File: src/rtl/axis_pkg.sv
// Shared types and helpers for the AXI4-Stream packet transmitter.
package axis_pkg;

    typedef enum logic [1:0] {
        IDLE  = 2'd0,
        RUN   = 2'd1,
        DRAIN = 2'd2
    } tx_state_t;

    localparam int unsigned MAX_KEEP = 128;

    function automatic int unsigned beats_of(input int unsigned len, input int unsigned kw);
        return (len + kw - 1) / kw;
    endfunction

    // Keep mask for the final beat: low (len mod kw) bytes, or a full beat when the remainder is zero.
    function automatic logic [MAX_KEEP-1:0] last_keep(input int unsigned len, input int unsigned kw);
        logic [MAX_KEEP-1:0] m;
        int unsigned         rem;
        m   = '0;
        rem = len % kw;
        for (int unsigned i = 0; i < MAX_KEEP; i++) begin
            if ((i < kw) && ((rem == 0) || (i < rem))) begin
                m[i] = 1'b1;
            end
        end
        return m;
    endfunction

endpackage

File: src/rtl/axis_if.sv
// AXI4-Stream bundle: valid/data/keep/last flow master to slave, ready flows back.
interface axis_if #(
    parameter int DATA_WIDTH = 32,
    parameter int KEEP_WIDTH = DATA_WIDTH / 8
);
    logic                  valid;
    logic                  ready;
    logic [DATA_WIDTH-1:0] data;
    logic [KEEP_WIDTH-1:0] keep;
    logic                  last;

    modport master (output valid, data, keep, last, input ready);
    modport slave  (input valid, data, keep, last, output ready);
endinterface

File: src/rtl/axis_skid_buf2.sv
// Two-entry FIFO of {data, keep, last} whose head register drives the stream directly.
module axis_skid_buf2 #(
    parameter int DATA_WIDTH = 32,
    parameter int KEEP_WIDTH = DATA_WIDTH / 8
) (
    input  logic                  clk_i,
    input  logic                  rst_i,
    input  logic                  push_i,
    input  logic [DATA_WIDTH-1:0] data_i,
    input  logic [KEEP_WIDTH-1:0] keep_i,
    input  logic                  last_i,
    input  logic                  ready_i,
    output logic                  valid_o,
    output logic [DATA_WIDTH-1:0] data_o,
    output logic [KEEP_WIDTH-1:0] keep_o,
    output logic                  last_o,
    output logic [1:0]            count_o
);
    localparam int EW = DATA_WIDTH + KEEP_WIDTH + 1;

    logic [EW-1:0] head_q, tail_q;
    logic          head_v_q, tail_v_q;
    logic [EW-1:0] in_word;
    logic          pop;

    assign in_word = {data_i, keep_i, last_i};
    assign pop     = head_v_q && ready_i;

    // The tail only fills when the head is stalled; a pop always refills the head from the tail first.
    always_ff @(posedge clk_i) begin
        if (rst_i) begin
            head_q   <= '0;
            tail_q   <= '0;
            head_v_q <= 1'b0;
            tail_v_q <= 1'b0;
        end else if (!head_v_q) begin
            if (push_i) begin
                head_q   <= in_word;
                head_v_q <= 1'b1;
            end
        end else if (!tail_v_q) begin
            if (pop && push_i) begin
                head_q <= in_word;
            end else if (pop) begin
                head_v_q <= 1'b0;
            end else if (push_i) begin
                tail_q   <= in_word;
                tail_v_q <= 1'b1;
            end
        end else if (pop) begin
            head_q <= tail_q;
            if (push_i) begin
                tail_q <= in_word;
            end else begin
                tail_v_q <= 1'b0;
            end
        end
    end

    assign valid_o                  = head_v_q;
    assign {data_o, keep_o, last_o} = head_q;
    assign count_o                  = {1'b0, head_v_q} + {1'b0, tail_v_q};

endmodule

File: src/rtl/axis_pkt_tx.sv
// AXI4-Stream packet transmitter: reads a packet from RAM and streams it out with keep/last.
// Optional packet/byte counters are built when AXIS_PKT_TX_STATS_EN is defined.
module axis_pkt_tx
    import axis_pkg::*;
#(
    parameter int DATA_WIDTH = 32,
    parameter int KEEP_WIDTH = DATA_WIDTH / 8,
    parameter int ADDR_WIDTH = 10,
    parameter int LEN_WIDTH  = 16
) (
    input  logic                  clk,
    input  logic                  rst,
    input  logic                  cmd_valid,
    output logic                  cmd_ready,
    input  logic [ADDR_WIDTH-1:0] cmd_addr,
    input  logic [LEN_WIDTH-1:0]  cmd_len,
    output logic                  rd_en,
    output logic [ADDR_WIDTH-1:0] rd_addr,
    input  logic [DATA_WIDTH-1:0] rd_data,
    axis_if.master                m_axis,
    output logic                  done,
`ifdef AXIS_PKT_TX_STATS_EN
    output logic [31:0]           stat_pkts,
    output logic [31:0]           stat_bytes,
`endif
    output tx_state_t             dbg_state
);
    tx_state_t             state_q;
    logic [ADDR_WIDTH-1:0] addr_q;
    logic [LEN_WIDTH-1:0]  beats_q, issued_q;
    logic [KEEP_WIDTH-1:0] lkeep_q, meta_keep_q;
    logic                  meta_last_q;
    logic                  rd_vld_q;
    logic                  done_q;

    logic                  cmd_fire, pop, credit, issue_last;
    logic [2:0]            occ_next;
    logic [1:0]            buf_count;
    logic                  buf_valid, buf_last;
    logic [DATA_WIDTH-1:0] buf_data;
    logic [KEEP_WIDTH-1:0] buf_keep;

    assign cmd_ready  = (state_q == IDLE) && !rst;
    assign cmd_fire   = cmd_valid && cmd_ready;
    assign pop        = buf_valid && m_axis.ready;

    // A read issued now lands one cycle later; reserve a slot for it even if ready drops meanwhile.
    assign occ_next   = 3'(buf_count) + 3'(rd_vld_q) - 3'(pop);
    assign credit     = occ_next < 3'd2;
    assign rd_en      = !rst && (state_q == RUN) && (issued_q != beats_q) && credit;
    assign rd_addr    = addr_q;
    assign issue_last = (issued_q == beats_q - LEN_WIDTH'(1));

    always_ff @(posedge clk) begin
        if (rst) begin
            state_q     <= IDLE;
            addr_q      <= '0;
            beats_q     <= '0;
            issued_q    <= '0;
            lkeep_q     <= '0;
            meta_keep_q <= '0;
            meta_last_q <= 1'b0;
            rd_vld_q    <= 1'b0;
            done_q      <= 1'b0;
        end else begin
            done_q   <= 1'b0;
            rd_vld_q <= rd_en;
            if (rd_en) begin
                meta_last_q <= issue_last;
                meta_keep_q <= issue_last ? lkeep_q : '1;
                addr_q      <= addr_q + ADDR_WIDTH'(1);
                issued_q    <= issued_q + LEN_WIDTH'(1);
            end
            case (state_q)
                IDLE: begin
                    if (cmd_fire) begin
                        addr_q   <= cmd_addr;
                        beats_q  <= LEN_WIDTH'(beats_of(32'(cmd_len), KEEP_WIDTH));
                        lkeep_q  <= KEEP_WIDTH'(last_keep(32'(cmd_len), KEEP_WIDTH));
                        issued_q <= '0;
                        if (cmd_len == '0) begin
                            done_q <= 1'b1;
                        end else begin
                            state_q <= RUN;
                        end
                    end
                end
                RUN: begin
                    if (rd_en && (issued_q + LEN_WIDTH'(1) == beats_q)) begin
                        state_q <= DRAIN;
                    end
                end
                DRAIN: begin
                    if (pop && buf_last) begin
                        done_q  <= 1'b1;
                        state_q <= IDLE;
                    end
                end
                default: state_q <= IDLE;
            endcase
        end
    end

    axis_skid_buf2 #(
        .DATA_WIDTH (DATA_WIDTH),
        .KEEP_WIDTH (KEEP_WIDTH)
    ) u_buf (
        .clk_i   (clk),
        .rst_i   (rst),
        .push_i  (rd_vld_q),
        .data_i  (rd_data),
        .keep_i  (meta_keep_q),
        .last_i  (meta_last_q),
        .ready_i (m_axis.ready),
        .valid_o (buf_valid),
        .data_o  (buf_data),
        .keep_o  (buf_keep),
        .last_o  (buf_last),
        .count_o (buf_count)
    );

    assign m_axis.valid = buf_valid;
    assign m_axis.data  = buf_data;
    assign m_axis.keep  = buf_keep;
    assign m_axis.last  = buf_last;
    assign done         = done_q;
    assign dbg_state    = state_q;

`ifdef AXIS_PKT_TX_STATS_EN
    logic [LEN_WIDTH-1:0] len_q;
    logic [31:0]          pkts_q, bytes_q;

    always_ff @(posedge clk) begin
        if (rst) begin
            len_q   <= '0;
            pkts_q  <= '0;
            bytes_q <= '0;
        end else begin
            if (cmd_fire) begin
                len_q <= cmd_len;
            end
            if (done_q) begin
                pkts_q  <= pkts_q + 32'd1;
                bytes_q <= bytes_q + 32'(len_q);
            end
        end
    end

    assign stat_pkts  = pkts_q;
    assign stat_bytes = bytes_q;
`endif

endmodule

File: src/flat_wrapper.sv
// flat-port wrapper written by rule: the top's interface ports become plain ports
module axis_pkt_tx_flat import axis_pkg::*;
#(
    parameter int DATA_WIDTH = 32,
    parameter int KEEP_WIDTH = DATA_WIDTH / 8,
    parameter int ADDR_WIDTH = 10,
    parameter int LEN_WIDTH  = 16
)
  (clk, rst, cmd_valid, cmd_ready, cmd_addr, cmd_len, rd_en, rd_addr, rd_data, done, dbg_state, m_axis_valid, m_axis_data, m_axis_keep, m_axis_last, m_axis_ready);
  axis_if #(.DATA_WIDTH(DATA_WIDTH), .KEEP_WIDTH(KEEP_WIDTH)) m_axis_i ();
  input  logic clk;
  input  logic rst;
  input  logic cmd_valid;
  output logic cmd_ready;
  input  logic [ADDR_WIDTH-1:0] cmd_addr;
  input  logic [LEN_WIDTH-1:0] cmd_len;
  output logic rd_en;
  output logic [ADDR_WIDTH-1:0] rd_addr;
  input  logic [DATA_WIDTH-1:0] rd_data;
  output logic done;
  output tx_state_t dbg_state;
  output wire logic [$bits(m_axis_i.valid)-1:0] m_axis_valid;
  output wire logic [$bits(m_axis_i.data)-1:0] m_axis_data;
  output wire logic [$bits(m_axis_i.keep)-1:0] m_axis_keep;
  output wire logic [$bits(m_axis_i.last)-1:0] m_axis_last;
  input wire logic [$bits(m_axis_i.ready)-1:0] m_axis_ready;
  assign m_axis_valid = m_axis_i.valid;
  assign m_axis_data = m_axis_i.data;
  assign m_axis_keep = m_axis_i.keep;
  assign m_axis_last = m_axis_i.last;
  assign m_axis_i.ready = m_axis_ready;
  axis_pkt_tx #(.DATA_WIDTH(DATA_WIDTH), .KEEP_WIDTH(KEEP_WIDTH), .ADDR_WIDTH(ADDR_WIDTH), .LEN_WIDTH(LEN_WIDTH)) u_core (.clk(clk), .rst(rst), .cmd_valid(cmd_valid), .cmd_ready(cmd_ready), .cmd_addr(cmd_addr), .cmd_len(cmd_len), .rd_en(rd_en), .rd_addr(rd_addr), .rd_data(rd_data), .m_axis(m_axis_i), .done(done), .dbg_state(dbg_state));
endmodule
File: config.mk
export PLATFORM = ihp-sg13g2
export DESIGN_NAME = axis_pkt_tx_flat
export DESIGN_NICKNAME = d
export VERILOG_FILES = /design/src/rtl/axis_pkg.sv /design/src/rtl/axis_if.sv /design/src/rtl/axis_skid_buf2.sv /design/src/rtl/axis_pkt_tx.sv /design/src/flat_wrapper.sv
export SDC_FILE = /design/constraint.sdc
export NUM_CORES = 1
export LEC_CHECK = 0
export BUFFER_PORTS_ARGS = -buffer_cell sg13g2_buf_2
export CAP_MARGIN = 5
export CORE_MARGIN = 35
export CORE_UTILIZATION = 57
export CTS_CLUSTER_DIAMETER = 100
export CTS_CLUSTER_SIZE = 6
export DETAILED_ROUTE_END_ITERATION = 12
export GPL_TIMING_DRIVEN = 1
export PLACE_DENSITY = 0.84
export SYNTH_ARGS = -nofsm -noshare
export SYNTH_HDL_FRONTEND = slang
export SYNTH_SLANG_ARGS = --single-unit
File: constraint.sdc
create_clock -name clk -period 1.85 [get_ports clk]
set_clock_uncertainty 0.05 [all_clocks]
set_input_delay 0.185 -clock clk [delete_from_list [all_inputs] [get_ports clk]]
set_output_delay 0.185 -clock clk [all_outputs]
set_load 0.05 [all_outputs]
# --- Yosys cells after proc, flatten, opt, wreduce, memory -nomap -nowiden ---
# Index checks and enable logic that the tools add are counted.
totals:
  word_cells: 101
  regBits: 131
op_classes:
  n_addsub: 8
  muxes: 39
  n_eq_ne: 14
  n_reduce_logical: 22
  n_lt_le_gt_ge: 5
op_table:
  columns: ["op", "n"]
  rows:
  - ["2-to-1 mux 37 bit", 10]
  - ["2-to-1 mux 16 bit", 3]
  - ["== test 16 bit", 2]
  - ["zero test 32 bit", 1]
  - ["2-to-1 mux 10 bit", 3]
  - ["subtractor 18 x 1 -> 18 bit (second input constant)", 1]
  - ["adder 16 x 3 -> 17 bit (second input constant)", 1]
  - ["adder 16 x 1 -> 16 bit (second input constant)", 1]
  - ["zero test 16 bit", 1]
  - ["2-to-1 mux 1 bit", 16]
  - ["!= test 16 bit", 1]
  - ["subtractor 16 x 1 -> 16 bit (second input constant)", 1]
  - ["adder 10 x 1 -> 10 bit (second input constant)", 1]
  - ["logical AND 1 bit", 9]
  - ["2-to-1 mux 2 bit", 4]
  - ["!= test 2 bit (second input constant)", 4]
  - ["AND reduction 4 bit", 2]
  - ["!= test 2 x 1 -> 1 bit (second input constant)", 3]
  - ["case mux 2 bit (3 select lines)", 1]
  - ["logical OR 1 bit", 4]
  - ["less-than comparator 1 x 2 -> 1 bit (first input constant)", 2]
  - ["less-than comparator 2 bit (first input constant)", 2]
  - ["2-to-1 mux 4 bit", 1]
  - ["adder 2 x 1 -> 3 bit", 1]
  - ["13 further kinds", 13]

# --- Longest topological paths before layout ---
depth:
  depth_word: 8
  depth_mapped: 10
  depth_no_buf: 7

# --- Cells and area by module ---
# From an unflattened synthesis, not the netlist that was laid out.
hier_totals:
  hier_cells: 794
  hier_area_um2: 12711.5
by_module_without_submodules:
  columns: ["mod", "area_each_um2", "seq_area_each_um2", "cells_each", "n_inst"]
  rows:
  - ["axis_skid_buf2", 6506.4, 3723.1, 385, 1]
  - ["axis_pkt_tx", 6205.1, 2645.4, 409, 1]

# --- Worst setup path after synthesis ---
# OpenSTA, ideal clock, no wires.
synth_timing:
  path_type: "reg-to-reg"
  startpoint: "reg u_core.state_q[1] (netlist: u_core.dbg_state[1])"
  endpoint: "reg u_core.issued_q[10]"
  setup_ns: 0.124
  t_arrival_ns: 1.629
  path_buffers: 3
  period_less_slack_ns: 1.803
  path_stages_with_launch: 8
  t_required_ns: 1.676
  path_slack_ns: 0.047
  cell_sequence: "dfrbpq_1 -> nor3_1 -> nand2_1 -> buf_1 -> nand2_1 -> buf_1 -> buf_1 -> nor2_1"
synth_between:
  word_cells_on_any_way: 10
  cone_classes: "1 x eq/ne; 3 x mux; 6 x reduce/logical"
synth_rtl:
  columns: ["item", "line", "text"]
  rows:
  - ["from (decl)", "axis_pkt_tx.sv:28", "tx_state_t state_q;"]
  - ["from (signal assigned)", "axis_pkt_tx.sv:56", "state_q <= IDLE;"]
  - ["from (signal assigned)", "axis_pkt_tx.sv:84", "state_q <= RUN;"]
  - ["from (signal assigned)", "axis_pkt_tx.sv:90", "state_q <= DRAIN;"]
  - ["zero test 2 bit", "axis_pkt_tx.sv:43", "assign cmd_ready = (state_q == IDLE) && !rst;"]
  - ["logical AND 1 bit", "axis_pkt_tx.sv:43", null]
  - ["via cmd_ready", "flat_wrapper.sv:14", "output logic cmd_ready;"]
  - ["logical AND 1 bit", "axis_pkt_tx.sv:44", "assign cmd_fire = cmd_valid && cmd_ready;"]
  - ["2-to-1 mux 16 bit", "axis_pkt_tx.sv:76", "if (cmd_fire) begin"]
  - ["2-to-1 mux 16 bit", "axis_pkt_tx.sv:74", "case (state_q)"]
  - ["to (signal assigned)", "axis_pkt_tx.sv:72", "issued_q <= issued_q + LEN_WIDTH'(1);"]
  - ["to (decl)", "axis_pkt_tx.sv:30", "logic [LEN_WIDTH-1:0] beats_q, issued_q;"]
# The timed path passes the listed nets, and every way through them passes these cells.
# A chain may end at the register's enable or synchronous reset.

# --- Final worst setup path ---
layout_timing:
  startpoint: "reg u_core.issued_q[9]"
  endpoint: "out rd_en"
layout_between:
  elab_chain_len: 3
layout_lines:
  columns: ["item", "line", "text"]
  rows:
  - ["!= test 16 bit", "axis_pkt_tx.sv:50", "assign rd_en = !rst && (state_q == RUN) && (issued_q != beats_q) && credit;"]
  - ["logical AND 1 bit (2 in series)", "axis_pkt_tx.sv:50", null]
  - ["to (decl)", "flat_wrapper.sv:17", "output logic rd_en;"]
# No other way between the ends.

==> metrics.txt <==
# TYPE chip_impl_metric gauge
chip_impl_info{name="status",value="finished, violations left"} 1
chip_impl_info{name="failed_checks",value="fanout limit"} 1
chip_impl_metric{name="yosys.area.top_type_share",unit=""} 0.508
chip_impl_metric{name="critical_path_arrival",unit="ns"} 1.57
chip_impl_metric{name="path_buf_inv",unit=""} 3
chip_impl_metric{name="die_area",unit="um^2"} 47600
chip_impl_metric{name="setup_viol_count_final",unit=""} 0
chip_impl_info{name="crit_path_start_kind",value="register"} 1
chip_impl_info{name="grt_setup_unrepaired",value="yes"} 1
chip_impl_metric{name="timing.critical_path.required",unit="ns"} 1.62
chip_impl_metric{name="postSynthRegisterBits",unit=""} 130
chip_impl_metric{name="layout_min_cycle_time",unit="ns"} 1.81
chip_impl_metric{name="grt_max_degree",unit=""} 17
chip_impl_info{name="crit_chain",value="xnor2_1 -> nand4_1 -> nor4_2 -> a21oi_2 -> buf_2 -> buf_2 -> buf_2"} 1
chip_impl_metric{name="detailedRoute.firstIterationViolations",unit=""} 290
chip_impl_metric{name="dp_hpwl",unit="mm"} 19.9
chip_impl_metric{name="cts-htree-levels",unit=""} 5
chip_impl_metric{name="timing.max_slew.rel_slack",unit=""} 0.888
chip_impl_metric{name="seq_power_share",unit=""} 0.482
chip_impl_info{name="cts_tree",value="built"} 1
chip_impl_metric{name="row_count",unit=""} 38
chip_impl_metric{name="avgRoutedWirePerCell",unit="um"} 24.8
chip_impl_metric{name="n_antenna_cell",unit=""} 0
chip_impl_info{name="cp_max_stage_cell",value="sg13g2_dfrbpq_1"} 1
chip_impl_info{name="clock_tree.root_cell",value="sg13g2_buf_8"} 1
chip_impl_metric{name="clk_pin_slew_worst_paths",unit="ns"} 0.03
chip_impl_info{name="synthDominantAreaCellType",value="sg13g2_dfrbpq_1"} 1
chip_impl_metric{name="drive_gt1_frac",unit=""} 0.170
chip_impl_metric{name="max_freq",unit="MHz"} 553
chip_impl_metric{name="post_synth_num_cell_types",unit=""} 32
chip_impl_metric{name="nets",unit=""} 1172
chip_impl_metric{name="worst_hold_slack",unit="ns"} 0.0180
chip_impl_info{name="grt-busiest-layer",value="Metal2"} 1
chip_impl_metric{name="max-vdd-ir-drop",unit="V"} 0.0113
chip_impl_metric{name="die_h",unit="um"} 218
chip_impl_metric{name="critical-path-max-stage-delay",unit="ns"} 0.26
chip_impl_metric{name="layout.cells.non_filler",unit=""} 1110
chip_impl_metric{name="post_drt_via_cell_ratio",unit=""} 5.56
chip_impl_info{name="top_ff_cell_synth",value="sg13g2_dfrbpq_1"} 1
chip_impl_metric{name="clock_latency",unit="ns"} 0.36
chip_impl_metric{name="post_synth.cell_area_avg",unit="um^2"} 16.4
chip_impl_metric{name="number_of_failing_hold_endpoints_at_the_final_stage",unit=""} 0
chip_impl_info{name="timing_worst_setup_path_type",value="register to output pin"} 1
chip_impl_info{name="worst_path_most_repeated_cell",value="sg13g2_buf_2"} 1
chip_impl_metric{name="power.leakage",unit="nW"} 409
chip_impl_metric{name="setup_total_negative_slack",unit="ns"} 0
chip_impl_metric{name="switching_share",unit=""} 0.185
chip_impl_metric{name="pre_cts_setup_slack",unit="ns"} 0.114
chip_impl_metric{name="port_buffers",unit=""} 114
chip_impl_metric{name="ys_warn_count",unit=""} 1
chip_impl_metric{name="total_power_per_unit_cell_area",unit="nW/um^2"} 499
chip_impl_info{name="timing.critical_path.from",value="u_core.issued_q[9]$_SDFF_PP0_"} 1
chip_impl_metric{name="power.switching",unit="W"} 0.00155
chip_impl_metric{name="synthCells",unit=""} 765
chip_impl_metric{name="worst_slew_pin_slew",unit="ns"} 0.282
chip_impl_metric{name="fp.coreArea",unit="um^2"} 21200
chip_impl_metric{name="start_util",unit=""} 0.590
chip_impl_metric{name="antenna_found_initial",unit=""} 0
chip_impl_metric{name="globalRoutemetal4Util",unit=""} 0.00143
chip_impl_info{name="r2r_end",value="u_core.dbg_state[1]$_SDFFE_PP0P_"} 1
chip_impl_metric{name="crit_fanout",unit=""} 7
chip_impl_metric{name="period_share",unit=""} 0.978
chip_impl_metric{name="postRouteAntennaNets",unit=""} 0
chip_impl_metric{name="clock_power_share",unit=""} 0.431
chip_impl_metric{name="wl",unit="mm"} 27.6
chip_impl_metric{name="synth_sequential_area_ratio",unit=""} 0.508
chip_impl_metric{name="boundaryPins",unit=""} 115
chip_impl_metric{name="final_util",unit=""} 0.789
chip_impl_metric{name="vias_in_the_first_global_route",unit=""} 6257
chip_impl_metric{name="ff2ff_setup_slack",unit="ns"} 0.17
chip_impl_metric{name="grtUsageTotal",unit=""} 0.0755
chip_impl_metric{name="detail_route.first_pass.iterations",unit=""} 5
chip_impl_metric{name="grt_overflow_total",unit=""} 0
chip_impl_info{name="worstHoldPathType",value="input port to register"} 1
chip_impl_info{name="critical_path.endpoint_type",value="output pin"} 1
chip_impl_metric{name="cts-root-to-sink-buffers",unit=""} 3
chip_impl_metric{name="cts_buffers",unit=""} 49
chip_impl_metric{name="grtUsagemetal3",unit=""} 0.113
chip_impl_metric{name="die_w",unit="um"} 218
chip_impl_metric{name="via_count",unit=""} 6169
chip_impl_metric{name="placed_cells_incl_taps",unit=""} 1012
chip_impl_metric{name="power.internal",unit="W"} 0.00681
chip_impl_metric{name="max_fanout_violation_count",unit=""} 1
chip_impl_metric{name="reported_max_cap_violation_count",unit=""} 0
chip_impl_metric{name="grt_use_metal2",unit=""} 0.196
chip_impl_metric{name="finalWeightedCongestion",unit=""} 0.541
chip_impl_info{name="cp-endpoint",value="rd_en"} 1
chip_impl_metric{name="pnr_worst_setup_slack",unit="ns"} 0.0409
chip_impl_metric{name="areaGrowthSynthToFinish",unit="%"} 33.8
chip_impl_metric{name="worst_r2r_path_depth",unit=""} 9
chip_impl_metric{name="grt_first_pass_wirelength",unit="mm"} 42.5
chip_impl_metric{name="taps",unit=""} 0
chip_impl_info{name="worst_hold_startpoint",value="cmd_len[2]"} 1
chip_impl_info{name="worst_r2r_startpoint",value="u_core.beats_q[0]$_SDFFE_PP0P_"} 1
chip_impl_metric{name="numClockSinks",unit=""} 130
chip_impl_metric{name="hold_path_depth",unit=""} 3
chip_impl_info{name="critical-path-top-delay-family",value="buffers and inverters"} 1
chip_impl_info{name="biggest_area_contributors_in_the_synthesized_netlist",value="sg13g2_dfrbpq_1, sg13g2_mux2_1, sg13g2_nor2_1"} 1
chip_impl_metric{name="drv_slew",unit=""} 0
chip_impl_metric{name="drt_drc_violations_left",unit=""} 0
chip_impl_metric{name="crit_cells",unit=""} 7
chip_impl_metric{name="synth_area",unit="um^2"} 12500
chip_impl_metric{name="combPwrFrac",unit=""} 0.088
## area by class of cell
cell class | count | area, um^2
Sequential cell | 130 | 6370
Tie cell | 130 | 943
Multi-Input combinational cell | 557 | 5570
Timing Repair Buffer | 224 | 2270
Inverter | 18 | 98.0
Fill cell | 841 | 4470
Clock buffer | 49 | 1500
Clock inverter | 2 | 10.9
## cells in the mapped netlist (2+ instances only)
library cell / instances
sg13g2_buf_1: 49
sg13g2_nor2_1: 105
sg13g2_and2_1: 10
sg13g2_mux2_1: 44
sg13g2_a21oi_1: 64
sg13g2_dfrbpq_1: 130
sg13g2_xor2_1: 29
sg13g2_nand4_1: 12
sg13g2_xnor2_1: 23
sg13g2_and3_1: 10
sg13g2_nand2_1: 98
sg13g2_nor4_2: 3
sg13g2_and4_1: 6
sg13g2_nor3_1: 45
sg13g2_buf_8: 2
sg13g2_or4_1: 2
sg13g2_nand3_1: 30
sg13g2_nor2b_1: 8
sg13g2_nand2b_1: 8
sg13g2_buf_2: 2
sg13g2_inv_1: 18
sg13g2_or2_1: 4
sg13g2_buf_4: 5
sg13g2_o21ai_1: 43
sg13g2_nor4_1: 8
## metal layers
| metal | up-vias | part of all wire | wire length [um] |
|---|---|---|---|
| Metal2 | 2778 | 0.56 | 15400 |
| Metal1 | 3248 | - | - |
| Metal4 | 0 | 0.029 | 787 |
| Metal5 | - | 0 | 0 |
| Metal3 | 143 | 0.41 | 11400 |
## worst register-to-register path: stages (launching register included)
cell             delay (ns)
sg13g2_dfrbpq_1        0.23
sg13g2_nor4_2          0.24
sg13g2_nand3_1         0.11
sg13g2_buf_1           0.15
sg13g2_nor4_2          0.15
sg13g2_or2_1           0.10
sg13g2_nand4_1         0.15
sg13g2_nor4_2          0.14
sg13g2_buf_2           0.14
sg13g2_nand2b_1        0.10
## worst min path at each step
stage / to / slack (ns)
after global routing: u_core.beats_q[2]$_SDFFE_PP0P_ / 0.005
after detailed placement: u_core.meta_keep_q[3]$_SDFFE_PP0P_ / 0.23
after global placement: u_core.lkeep_q[3]$_SDFFE_PP0P_ / 0.23
final: u_core.beats_q[0]$_SDFFE_PP0P_ / 0.02
after CTS: u_core.beats_q[2]$_SDFFE_PP0P_ / 0.002
after floorplan: u_core.meta_keep_q[3]$_SDFFE_PP0P_ / 0.22
## power by group through the flow
stage	clock network [W]	registers (W)	logic (W)
finish	0.00360	0.00403	0.000733
global placement	0	0.00405	0.000645
detailed placement	0	0.00406	0.000656
CTS	0.00361	0.00403	0.000724
global route	0.00376	0.00404	0.000799
floorplan	0	0.00417	0.000332
## per-stage QoR
| stage | area, um^2 | power, W |
|---|---|---|
| after floorplan | 13500 | 0.00450 |
| after global placement | 14500 | 0.00470 |
| after detailed placement | 14500 | 0.00471 |
| after CTS | 16700 | 0.00837 |
| after global routing | 16800 | 0.00859 |
| final | 16800 | 0.00836 |
## cell families after synthesis
group	after synthesis	share of synthesized area
mux	45	0.0653
buf+inv	77	0.0484
other cells	1	0.000579
xor+xnor	52	0.0603
simple gates	351	0.238
compound gates	109	0.0795
flops	130	0.508
## sequential cells by signal (all words and copies together) (netlist names)
signal                 flops
u_core.lkeep_q             4
u_core.meta_keep_q         4
u_core.meta_last_q         1
u_core.rd_vld_q            1
u_core.u_buf.tail_q       37
u_core.done                1
u_core.u_buf.head_q       37
u_core.dbg_state           2
u_core.rd_addr            10
u_core.u_buf.tail_v_q      1
u_core.u_buf.valid_o       1
u_core.beats_q            15
u_core.issued_q           16
## cells in the final DEF (no fill, tap or decap), types with 2 or more instances in the layout
| cell | synthesis | layout |
|---|---|---|
| sg13g2_and4_1 | 6 | 6 |
| sg13g2_dlygate4sd3_1 | 0 | 44 |
| sg13g2_buf_1 | 49 | 50 |
| sg13g2_nand4_1 | 12 | 12 |
| sg13g2_or2_1 | 4 | 4 |
| sg13g2_and2_1 | 10 | 10 |
| sg13g2_nor4_1 | 8 | 7 |
| sg13g2_nand3_1 | 30 | 30 |
| sg13g2_buf_2 | 2 | 129 |
| sg13g2_o21ai_1 | 43 | 43 |
| sg13g2_nor2b_1 | 8 | 8 |
| sg13g2_dfrbpq_1 | 130 | 128 |
| sg13g2_tiehi | 1 | 130 |
| sg13g2_nor3_1 | 45 | 44 |
| sg13g2_inv_1 | 18 | 20 |
| sg13g2_nor2_1 | 105 | 105 |
| sg13g2_a21oi_1 | 64 | 63 |
| sg13g2_buf_8 | 2 | 33 |
| sg13g2_mux2_1 | 44 | 44 |
| sg13g2_and3_1 | 10 | 10 |
| sg13g2_buf_16 | 0 | 16 |
| sg13g2_nand2b_1 | 8 | 8 |
| sg13g2_dfrbpq_2 | 0 | 2 |
| sg13g2_nor4_2 | 3 | 4 |
| sg13g2_xnor2_1 | 23 | 23 |
| sg13g2_nand2_1 | 98 | 98 |
| sg13g2_or4_1 | 2 | 2 |
| sg13g2_xor2_1 | 29 | 29 |
## timing repair
item	CTS	global route
hold buffers	44	0
pin swaps	1	2
setup buffers	1	2
resized for setup	5	2
setup endpoints to repair	1	8
hold endpoints to repair	43	0
No activity file was read; power rests on OpenSTA's default activity.
